File: src/rtl/forget_gate_mac.sv
// Sequential MAC neuron: accumulates N_INPUTS x*w products onto a bias, then rounds and
// saturates to signed Q4.4 for the downstream sigmoid LUT/interpolator.
module forget_gate_mac #(
  parameter int N_INPUTS = 4,
  parameter int DATA_W   = 8,
  parameter int FRAC_W   = 4,
  parameter int ACC_W    = 20
) (
  input  logic              clk,
  input  logic              rst,
  input  logic              start,
  input  logic [DATA_W-1:0] bias,
  input  logic              in_valid,
  output logic              in_ready,
  input  logic [DATA_W-1:0] x_data,
  input  logic [DATA_W-1:0] w_data,
  output logic              busy,
  output logic              out_valid,
  input  logic              out_ready,
  output logic [DATA_W-1:0] z_value
);

  localparam int CNT_W  = $clog2(N_INPUTS + 1);
  localparam int ZMAX_I = 2 ** (DATA_W - 1) - 1;
  localparam logic signed [ACC_W-1:0] HALF  = ACC_W'(1) << (FRAC_W - 1);
  localparam logic signed [ACC_W-1:0] Z_MAX = ACC_W'(ZMAX_I);
  localparam logic signed [ACC_W-1:0] Z_MIN = ACC_W'(-ZMAX_I - 1);

  typedef enum logic [1:0] {IDLE, ACCUM, ROUND, OUT} state_t;

  state_t                   state_q, state_d;
  logic signed [ACC_W-1:0]  acc_q, acc_d;
  logic [CNT_W-1:0]         count_q, count_d;
  logic [DATA_W-1:0]        z_q, z_d;

  logic signed [2*DATA_W-1:0] prod;
  logic signed [ACC_W-1:0]    bias_ext, prod_ext, rounded;
  logic [DATA_W-1:0]          sat_val;

  assign prod     = $signed(x_data) * $signed(w_data);
  assign bias_ext = {{(ACC_W-DATA_W){bias[DATA_W-1]}}, bias} <<< FRAC_W;
  assign prod_ext = {{(ACC_W-2*DATA_W){prod[2*DATA_W-1]}}, prod};
  // Round half up, then arithmetic shift back to Q4.4 scale.
  assign rounded  = (acc_q + HALF) >>> FRAC_W;

  always_comb begin
    if (rounded > Z_MAX)      sat_val = {1'b0, {(DATA_W-1){1'b1}}};
    else if (rounded < Z_MIN) sat_val = {1'b1, {(DATA_W-1){1'b0}}};
    else                      sat_val = rounded[DATA_W-1:0];
  end

  always_comb begin
    state_d   = state_q;
    acc_d     = acc_q;
    count_d   = count_q;
    z_d       = z_q;
    in_ready  = 1'b0;
    out_valid = 1'b0;
    busy      = (state_q != IDLE);
    case (state_q)
      IDLE: begin
        if (start) begin
          acc_d   = bias_ext;
          count_d = '0;
          state_d = ACCUM;
        end
      end
      ACCUM: begin
        in_ready = 1'b1;
        if (in_valid) begin
          acc_d   = acc_q + prod_ext;
          count_d = count_q + CNT_W'(1);
          if (count_q == CNT_W'(N_INPUTS - 1)) state_d = ROUND;
        end
      end
      ROUND: begin
        z_d     = sat_val;
        state_d = OUT;
      end
      OUT: begin
        out_valid = 1'b1;
        if (out_ready) state_d = IDLE;
      end
      default: state_d = IDLE;
    endcase
  end

  always_ff @(posedge clk) begin
    if (rst) begin
      state_q <= IDLE;
      acc_q   <= '0;
      count_q <= '0;
      z_q     <= '0;
    end else begin
      state_q <= state_d;
      acc_q   <= acc_d;
      count_q <= count_d;
      z_q     <= z_d;
    end
  end

  assign z_value = z_q;

endmodule

File: config.mk
export PLATFORM = ihp-sg13g2
export DESIGN_NAME = forget_gate_mac
export DESIGN_NICKNAME = d
export VERILOG_FILES = /design/src/rtl/forget_gate_mac.sv
export SDC_FILE = /design/constraint.sdc
export NUM_CORES = 1
export LEC_CHECK = 0
export BUFFER_PORTS_ARGS = -buffer_cell sg13g2_buf_2
export CAP_MARGIN = 5
export CORE_UTILIZATION = 40
export CTS_BUF_LIST = sg13g2_buf_8
export DETAILED_ROUTE_END_ITERATION = 10
export SYNTH_ARGS = -nofsm -noshare
export SYNTH_HDL_FRONTEND = slang
export SYNTH_SLANG_ARGS = --single-unit
File: constraint.sdc
create_clock -name clk -period 6.1 [get_ports clk]
set_clock_uncertainty 0.1 [all_clocks]
set_input_delay 0.305 -clock clk [delete_from_list [all_inputs] [get_ports clk]]
set_output_delay 0.305 -clock clk [all_outputs]
set_load 0.05 [all_outputs]
==> results_dict.tcl, run 1 <==
set metrics [dict create \
    run_status "finished, final reports clean" \
    leakagePower_nw 1110 \
    power_frac_comb_pct 65.1 \
    place_congestion 0.491 \
    postSynthCellCount 1064 \
    antennaDiodeCount 0 \
    final_hold_vio_count 0 \
    timing.final.max_slew_violations 0 \
    rsz0062_at_grt "false" \
    pins_over_their_fanout_limit 0 \
    critical_path_end "acc_q[15]$_SDFFE_PP0P_" \
    highest_count_cells_in_the_layout_ignoring_fill_and_taps "135 x nand2_1, 122 x xnor2_1, 121 x o21ai_1" \
    synth.avg_cell_area_um2 11.3 \
    dr_total_vias 7008 \
    num-fill-cells 1955 \
    startpoint_type "input port" \
    first_global_vias 6647 \
    tritoncts_num_sinks 33 \
    post_cts_hold_buffer_count 0 \
    endpoint_kind "flop" \
    numCtsBuffers 9 \
    placement.io_buffers 39 \
    ys_warn_count 1 \
    design.portCount 40 \
    final_antenna_net_count 0 \
    worst_pin_slew_ns 0.398 \
    die_x_um 209 \
    maxSlewHeadroom_pct 84.1 \
    cellInternalPower_mw 0.859 \
    grt_first_pass_wirelength_um 38900 \
    htree_num_levels 3 \
    cp_data_required_time_ns 6.05 \
    power.share.clock_pct 11.6 \
    area.sequential_um2 1620 \
    worst_min_delay_path_category "reg2reg" \
    worst_case_vdd_ir_drop_uv 4700 \
    cts_resized 0 \
    yosys.area.top_type "xnor2_1" \
    drcViolationCount 0 \
    cts.clk_slew.worst_paths_ns 0.03 \
    syn_area_um2 12100 \
    timing.setup.tns_ns 0 \
    startpoint "w_data[1]" \
    place.detailed.hpwl_um 19400 \
    arrival_time_of_data_at_the_critical_path_endpoint_ns 3.43 \
    final_setup_violations 0 \
    grt_remaining_overflow 0 \
    setup_buffers_after_cts 0 \
    finalCritPeriodShare_pct 57.1 \
    max_freq_ghz 0.287 \
    power_switching_mw 0.676 \
    multi_input_comb_area_um2 9260 \
    timing.final.crit_period_ns 3.48 \
    synth_cell_type_count 38 \
    maxCapViolCount 0 \
    tapCellCount 0 \
    commonest_non_fill_non_tap_cell_in_the_layout "nand2_1" \
    cts_max_path_buffers 2 \
    rr_startpoint "acc_q[1]$_SDFFE_PP0P_" \
    drt_iter0_drc 346 \
    final_cell_area_um2 12300 \
    grt_use_total_pct 7.31 \
    critical_path.reg2reg.endpoint "acc_q[15]$_SDFFE_PP0P_" \
    synth-main-ff-cell "dfrbpq_1" \
    start_util_pct 40.9 \
    die_span_y_um 209 \
    detailedRoute.firstPassIterationCount 5 \
    final_cells 1119 \
    criticalPathCategory "in2reg" \
    final_layout_size_suffix_gt1_share_pct 5.63 \
    placement.cell_area_um2 12100 \
    core-area_um2 29500 \
    postSynthRegisterBits 33 \
    insertion_delay_ns 0.17 \
    yosys-top-cells-area "xnor2_1 15%, dfrbpq_1 13%, o21ai_1 9.1%, nand2_1 8.1%, a21oi_1 6.6%" \
    numPlacedInstances 1103 \
    die_area_um2 43500 \
    pwr_density_cell_nw_per_um2 125 \
    tritoncts_clock_tree "built" \
    avgViaCountPerCell 6.26 \
    cts.root.buffer_cell "buf_8" \
    synth_top_area_share_pct 14.7 \
    antenna_found_initial 0 \
    reg2reg_depth 16 \
    crit_path_max_fanout 8 \
    grt_start_max_net_pins 9 \
    placement_rows 45 \
    nets 1143 \
    wl_per_cell_um 20.9 \
    routed_wl_um 23400 \
    share_of_synthesized_area_occupied_by_flip_flops_and_latches_pct 13.4 \
    seq_power_share_pct 23.3 \
    areaGrowthSynthToFinish_pct 2.27 \
    register_to_register_setup_slack_ns 3.03 \
    sw_ratio_pct 44.0 \
    worst_hold_path.num_cells 2 \
]
## per-layer routing
metal	track usage (%)	routed length, µm
Metal2	19.7	13400
Metal3	10.5	9190
Metal4	0	811
Metal5	0	10
## area by class of cell
type	count	share of cell area, %
inverter	26	1.16
sequential	33	13.1
clock inverter	7	0.309
multi-input combinational	908	75.1
clock buffer	9	1.72
timing repair buffer	103	6.64
tie	33	1.94
## power by group through the flow
stage,logic [mW],clock network (mW),registers [mW]
after global placement,0.982,0,0.360
after floorplan,0.862,0,0.340
final,1.00,0.179,0.358
after detailed placement,0.994,0,0.360
after global routing,1.13,0.191,0.361
after CTS,1.00,0.181,0.358
## sequential cells by signal (all words and copies together) (netlist names)
signal and cells:
acc_q 20, count_q 3, state_q 2, z_value 8
## critical path: stages
cell,delay (ns)
buf_2,0.10
buf_1,0.16
buf_1,0.19
buf_1,0.18
nand2_1,0.15
xor2_1,0.15
xnor2_1,0.16
or4_1,0.25
a21oi_1,0.09
o21ai_1,0.07
a221oi_1,0.33
nand2b_1,0.18
a21oi_2,0.10
o21ai_1,0.17
nor4_1,0.11
nor4_2,0.21
o21ai_1,0.16
o21ai_1,0.17
xor2_1,0.15
o21ai_1,0.06
## synthesized netlist by cell type, types with 2 or more instances
cell      number
nand2_1      135
xnor2_1      122
o21ai_1      121
a21oi_1       88
nor2_1        81
buf_1         54
nand3_1       49
xor2_1        37
dfrbpq_1      33
a22oi_1       29
a21o_1        28
inv_1         25
nand2b_1      25
nor3_1        25
nor2b_1       23
and2_1        22
nand4_1       22
buf_2         20
or2_1         20
or3_1         17
buf_4         12
a221oi_1      11
nor4_1         9
and3_1         8
and4_1         8
buf_8          8
mux2_1         6
nand3b_1       6
nand2_2        5
a21oi_2        3
buf_16         2
nor3_2         2
or2_2          2
or4_1          2
## cell families after synthesis
group	share of synthesized area (%)
multiplexers	0.903
flip-flops	13.4
AND/OR/NAND/NOR	33.8
other	0.0602
AO/OA/AOI/OAI	23.0
XOR/XNOR	19.1
buffers and inverters	9.71
## worst min-delay path by stage
stage                            start                      end  slack (ns)
4_1_cts        z_value[4]$_SDFFE_PP0P_  z_value[4]$_SDFFE_PP0P_        0.21
3_3_place_gp   z_value[5]$_SDFFE_PP0P_  z_value[5]$_SDFFE_PP0P_        0.20
6_report       z_value[4]$_SDFFE_PP0P_  z_value[4]$_SDFFE_PP0P_        0.21
2_1_floorplan  count_q[1]$_SDFFE_PP0P_  count_q[1]$_SDFFE_PP0P_        0.19
3_5_place_dp   z_value[4]$_SDFFE_PP0P_  z_value[4]$_SDFFE_PP0P_        0.20
5_1_grt                          start  state_q[0]$_SDFFE_PP0P_        0.22
## stage by stage
step | total power, mW | utilization (%) | setup slack, ns | hold slack (ns)
6_report | 1.54 | 41.8 | 2.62 | 0.206
5_1_grt | 1.68 | 41.8 | 2.30 | 0.222
4_1_cts | 1.54 | 41.8 | 2.66 | 0.206
3_5_place_dp | 1.35 | 41.0 | 2.47 | 0.198
3_3_place_gp | 1.34 | 41.0 | 2.57 | 0.201
2_1_floorplan | 1.20 | - | 3.30 | 0.191
(Power assumes the default switching activity.)
==> run 2, diff against run 1 <==
==> constraint.sdc (replaced) <==
create_clock -name clk -period 3.6 [get_ports clk]
set_clock_uncertainty 0.1 [all_clocks]
set_input_delay 0.18 -clock clk [delete_from_list [all_inputs] [get_ports clk]]
set_output_delay 0.18 -clock clk [all_outputs]
set_load 0.05 [all_outputs]
==> run 2 against run 1 <==
  * Sequential cell count is the same
  * Critical path depth shrank 1
  * Sequential power grew 69%
  * Wire length grew 2.9%
  * Setup slack lost 2.2 ns
==> results_dict.tcl, run 2 (same netlist as run 1, synthesis figures left out) <==
set metrics [dict create \
    run_status "finished, final reports clean" \
    worst_min_delay_path_category "in2reg" \
    maxSlewHeadroom_pct 85.4 \
    antenna_found_initial 0 \
    drcViolationCount 0 \
    place.detailed.hpwl_um 20000 \
    die_x_um 209 \
    rsz0062_at_grt "false" \
    max_freq_ghz 0.313 \
    tritoncts_clock_tree "built" \
    die_area_um2 43500 \
    insertion_delay_ns 0.17 \
    antennaDiodeCount 0 \
    placement_rows 45 \
    design.portCount 40 \
    htree_num_levels 3 \
    place_congestion 0.493 \
    wirelength_metal2_um 13900 \
    wl_per_cell_um 21.5 \
    finalCritPeriodShare_pct 88.8 \
    grt_remaining_overflow 0 \
    nets 1145 \
    max_flop_register "acc_q" \
    dr_wl_metal3_um 9530 \
    detailedRoute.firstPassIterationCount 4 \
    die_span_y_um 209 \
    dr_total_vias 6971 \
    final_hold_vio_count 0 \
    cts.clk_slew.worst_paths_ns 0.03 \
    startpoint_type "input port" \
    crit_path_max_fanout 8 \
    final_layout_size_suffix_gt1_share_pct 5.89 \
    largest_register_ffs 20 \
    criticalPathCategory "in2reg" \
    setup_buffers_after_cts 0 \
    timing.final.crit_period_ns 3.20 \
    commonest_non_fill_non_tap_cell_in_the_layout "nand2_1" \
    pins_over_their_fanout_limit 0 \
    post_cts_hold_buffer_count 0 \
    tritoncts_num_sinks 33 \
    highest_signal_layer "Metal4" \
    grt_start_max_net_pins 9 \
    numCtsBuffers 9 \
    routed_wl_um 24100 \
    maxCapViolCount 0 \
    route.metal4.wl_um 609 \
    grt_first_pass_wirelength_um 39400 \
    total_power_consumption_of_the_routed_design_mw 2.63 \
    worst_case_vdd_ir_drop_uv 10100 \
    pwr_density_cell_nw_per_um2 213 \
    core-area_um2 29500 \
    endpoint_kind "flop" \
    final_antenna_net_count 0 \
    tapCellCount 0 \
    numPlacedInstances 1105 \
    placement.io_buffers 39 \
    final_cells 1121 \
    cts.root.buffer_cell "buf_8" \
    worst_pin_slew_ns 0.366 \
    cp_data_required_time_ns 3.54 \
    highest_count_cells_in_the_layout_ignoring_fill_and_taps "135 x nand2_1, 122 x xnor2_1, 121 x o21ai_1" \
    drt_iter0_drc 411 \
    cts_resized 0 \
    areaGrowthSynthToFinish_pct 2.44 \
    arrival_time_of_data_at_the_critical_path_endpoint_ns 3.14 \
    cts_max_path_buffers 2 \
    first_global_vias 6663 \
    avgViaCountPerCell 6.22 \
    timing.setup.tns_ns 0 \
    final_setup_violations 0 \
    timing.final.max_slew_violations 0 \
    leakagePower_nw 1100 \
    start_util_pct 40.9 \
    grt_use_total_pct 7.44 \
]
-- run 2: cell types whose count changed in the layout (fill, tap and decap cells not counted) --
cell,previous run,this run
buf_2,39,42
buf_1,64,63
-- run 2: layout make-up --
class	instances	area [µm²]
Tie cell	33	240
Multi-Input combinational cell	908	9260
Timing Repair Buffer	105	838
Sequential cell	33	1620
Clock inverter	7	38.1
Fill cell	1987	17100
Clock buffer	9	212
Inverter	26	143
-- run 2: critical path: stages --
cell and delay [ns]:
buf_2 0.09, buf_1 0.17, buf_2 0.16, a22oi_1 0.09, o21ai_1 0.18, xor2_1 0.16
xnor2_1 0.16, a22oi_1 0.13, o21ai_1 0.17, a22oi_1 0.13, o21ai_1 0.34, nand2_2 0.16
nor3_2 0.15, nor4_1 0.10, nor4_2 0.20, o21ai_1 0.16, o21ai_1 0.16, xor2_1 0.15
o21ai_1 0.07
-- run 2: through the flow --
stage / instance area, µm² / setup WS, ns / hold slack (ns) / util, %
final: 12400 / 0.404 / 0.0651 / 41.9
after global routing: 12400 / 0.0412 / 0.0656 / 41.9
after CTS: 12400 / 0.433 / 0.0524 / 41.9
after detailed placement: 12100 / 0.256 / 0.198 / 41.1
after global placement: 12100 / 0.368 / 0.198 / 41.1
after floorplan: 12300 / 0.923 / 0.191 / -
-- run 2: where the power goes --
| group | internal, mW | total (mW) | switching [mW] |
|---|---|---|---|
| Sequential | 0.560 | 0.604 | 0.0442 |
| Combinational | 0.708 | 1.72 | 1.01 |
| Clock | 0.189 | 0.306 | 0.116 |
| Total | 1.46 | 2.63 | 1.17 |
-- run 2: path summary, 6_finish.rpt --
check | endpoint | slack [ns] | depth (start not counted) | from
worst max-delay path | acc_q[15]$_SDFFE_PP0P_ | 0.40 | 19 | w_data[0]
worst min-delay path | z_value[4]$_SDFFE_PP0P_ | 0.07 | 2 | rst
worst max register to register | acc_q[19]$_SDFFE_PP0P_ | 0.54 | 16 | acc_q[4]$_SDFFE_PP0P_
worst min register to register | z_value[4]$_SDFFE_PP0P_ | 0.21 | 2 | z_value[4]$_SDFFE_PP0P_
-- run 2: per-layer routing --
metal   GRT usage (%)  vias up
Metal5              0        -
Metal4         0.0307        0
Metal3           10.7      146
Metal2           20.0     3106
Metal1              -     3719
==> run 3, diff against run 2 <==
--- a/config.mk
+++ b/config.mk
@@ -10,6 +10,7 @@
 export CORE_UTILIZATION = 40
 export CTS_BUF_LIST = sg13g2_buf_8
 export DETAILED_ROUTE_END_ITERATION = 10
+export GPL_TIMING_DRIVEN = 0
 export SYNTH_ARGS = -nofsm -noshare
 export SYNTH_HDL_FRONTEND = slang
 export SYNTH_SLANG_ARGS = --single-unit
==> constraint.sdc (replaced) <==
create_clock -name clk -period 3.6 [get_ports clk]
set_clock_uncertainty 0.1 [all_clocks]
set_input_delay 0.36 -clock clk [delete_from_list [all_inputs] [get_ports clk]]
set_output_delay 0.36 -clock clk [all_outputs]
set_load 0.05 [all_outputs]
==> run 3 against run 2 <==
  * Maximum frequency decreased by 5.7%
  * Critical path depth increased by 5
  * Total power increased by 6.7%
  * Sequential power decreased by 4.5%
  * Setup slack got worse by 0.19 ns
  * Clock-buffer cell count unchanged
==> results_dict.tcl, run 3 (same netlist as run 1, synthesis figures left out) <==
set metrics [dict create \
    run_status "finished, final reports clean" \
    commonest_non_fill_non_tap_cell_in_the_layout "nand2_1" \
    antennaDiodeCount 0 \
    maxCapViolCount 0 \
    die_span_y_um 209 \
    grt_use_total_pct 8.54 \
    core-area_um2 29500 \
    areaGrowthSynthToFinish_pct 11.9 \
    max_freq_ghz 0.295 \
    criticalPathCategory "in2reg" \
    final_antenna_net_count 0 \
    pwr_density_cell_nw_per_um2 208 \
    grt_first_pass_wirelength_um 44500 \
    power_frac_comb_pct 68.5 \
    dr_wl_metal3_um 11900 \
    first_global_vias 7185 \
    drt_iter0_drc 467 \
    cellInternalPower_mw 1.58 \
    placement.cell_area_um2 12900 \
    wl_per_cell_um 22.8 \
    power_switching_mw 1.23 \
    rr_startpoint "acc_q[1]$_SDFFE_PP0P_" \
    holdWs_ns 0.204 \
    nets 1253 \
    wirelength_metal2_um 14900 \
    crit_path_max_fanout 8 \
    endpoint_kind "flop" \
    post_cts_hold_buffer_count 0 \
    finalCritPeriodShare_pct 94.1 \
    dp_slack_ns -0.173 \
    pins_over_their_fanout_limit 0 \
    grt_start_max_net_pins 9 \
    antenna_found_initial 0 \
    tritoncts_clock_tree "built" \
    placement.io_buffers 27 \
    routed_wl_um 28000 \
    worst_path_max_delay_cell "xnor2_1" \
    start_util_pct 40.9 \
    die_area_um2 43500 \
    final_setup_violations 0 \
    power.share.clock_pct 10.9 \
    worst_min_delay_path_category "reg2reg" \
    die_x_um 209 \
    route.metal4.wl_um 1160 \
    dr_total_vias 7563 \
    worst_pin_slew_ns 0.381 \
    total_power_consumption_of_the_routed_design_mw 2.80 \
    place.detailed.hpwl_um 23100 \
    numCtsBuffers 9 \
    drcViolationCount 0 \
    seq_power_share_pct 20.6 \
    fin_ws_ns 0.212 \
    critical_path.max_stage_delay_ns 0.22 \
    final_cell_area_um2 13500 \
    place_congestion 0.495 \
    detailedRoute.firstPassIterationCount 5 \
    largest_register_ffs 20 \
    startpoint "w_data[3]" \
    maxSlewHeadroom_pct 84.8 \
    critical_path.cell_chain "buf_2 -> buf_8 -> buf_2 -> buf_8 -> buf_2 -> xor2_1 -> xor2_1 -> buf_1 -> and2_1 -> buf_1 -> xnor2_1 -> a21o_1 -> xnor2_1 -> xnor2_1 -> buf_1 -> a21o_1 -> a22oi_1 -> or3_1 -> nand2b_1 -> o21ai_1 -> buf_1 -> xnor2_1 -> nand2_1 -> a21oi_1" \
    insertion_delay_ns 0.17 \
    arrival_time_of_data_at_the_critical_path_endpoint_ns 3.33 \
    timing.final.crit_period_ns 3.39 \
    timing.final.max_slew_violations 0 \
    cts_max_path_buffers 2 \
    cp_data_required_time_ns 3.55 \
    cts.clk_slew.worst_paths_ns 0.03 \
    grt_remaining_overflow 0 \
    leakagePower_nw 1040 \
    design.portCount 40 \
    sw_ratio_pct 43.7 \
    timing.setup.tns_ns 0 \
    tapCellCount 0 \
    placement_rows 45 \
    avgViaCountPerCell 6.15 \
    worst_case_vdd_ir_drop_uv 7250 \
    tritoncts_num_sinks 33 \
    final_hold_vio_count 0 \
    startpoint_type "input port" \
    htree_num_levels 3 \
    highest_count_cells_in_the_layout_ignoring_fill_and_taps "134 x nand2_1, 130 x buf_1, 122 x xnor2_1" \
    hp-start "z_value[4]$_SDFFE_PP0P_" \
    final_layout_size_suffix_gt1_share_pct 9.11 \
    cts.root.buffer_cell "buf_8" \
    max_flop_register "acc_q" \
]
==> run 3: changes by cell type in the layout (fill, tap and decap cells not counted), sizes merged <==
| cell | before | now |
|---|---|---|
| buf | 114 | 222 |
==> run 3: area by class of cell <==
cell class	count	area, µm²
Buffer	96	1030
Clock buffer	9	212
Clock inverter	7	38.1
Fill cell	1941	16000
Inverter	26	143
Multi-Input combinational cell	908	9290
Sequential cell	33	1620
Tie cell	33	240
Timing Repair Buffer	117	924
==> run 3: critical path, delay by kind of cell <==
family	cells	cell delay, ns
buf+inv	9	0.99
xor+xnor	6	0.98
compound gates	5	0.57
simple gates	4	0.45
==> run 3: final timing paths <==
check                                  to  slack (ns)  depth (start not counted)
setup reg to reg   acc_q[18]$_SDFFE_PP0P_        0.63                         20
hold reg to reg   z_value[4]$_SDFFE_PP0P_        0.20                          2
setup / recovery   acc_q[14]$_SDFFE_PP0P_        0.21                         24
hold / removal    z_value[4]$_SDFFE_PP0P_        0.20                          2
==> run 3: per-layer routing <==
layer,track usage [%],part of all wire (%)
Metal2,21.5,53
Metal3,13.4,43
Metal4,0,4.1
Metal5,0,0.16
==> run 3: per-stage QoR <==
step | cells | utilization, %
CTS | 1193 | 44.8
detailed placement | 1176 | 43.8
global placement | 1123 | 42.5
floorplan | 1096 | -
global route | 1229 | 45.8
finish | 1229 | 45.8
==> run 3: what timing repair did <==
item	CTS	global route
endpoints found under the hold margin	0	0
resized for setup	3	10
setup endpoints to repair	2	10
setup buffers	1	36
pin swaps	1	25
==> run 3: power groups by stage <==
stage / clock network [mW] / logic [mW] / registers [mW]
2_1_floorplan: 0 / 1.46 / 0.576
3_3_place_gp: 0 / 1.73 / 0.580
3_5_place_dp: 0 / 1.79 / 0.582
4_1_cts: 0.308 / 1.82 / 0.577
5_1_grt: 0.323 / 2.13 / 0.580
6_report: 0.304 / 1.92 / 0.577
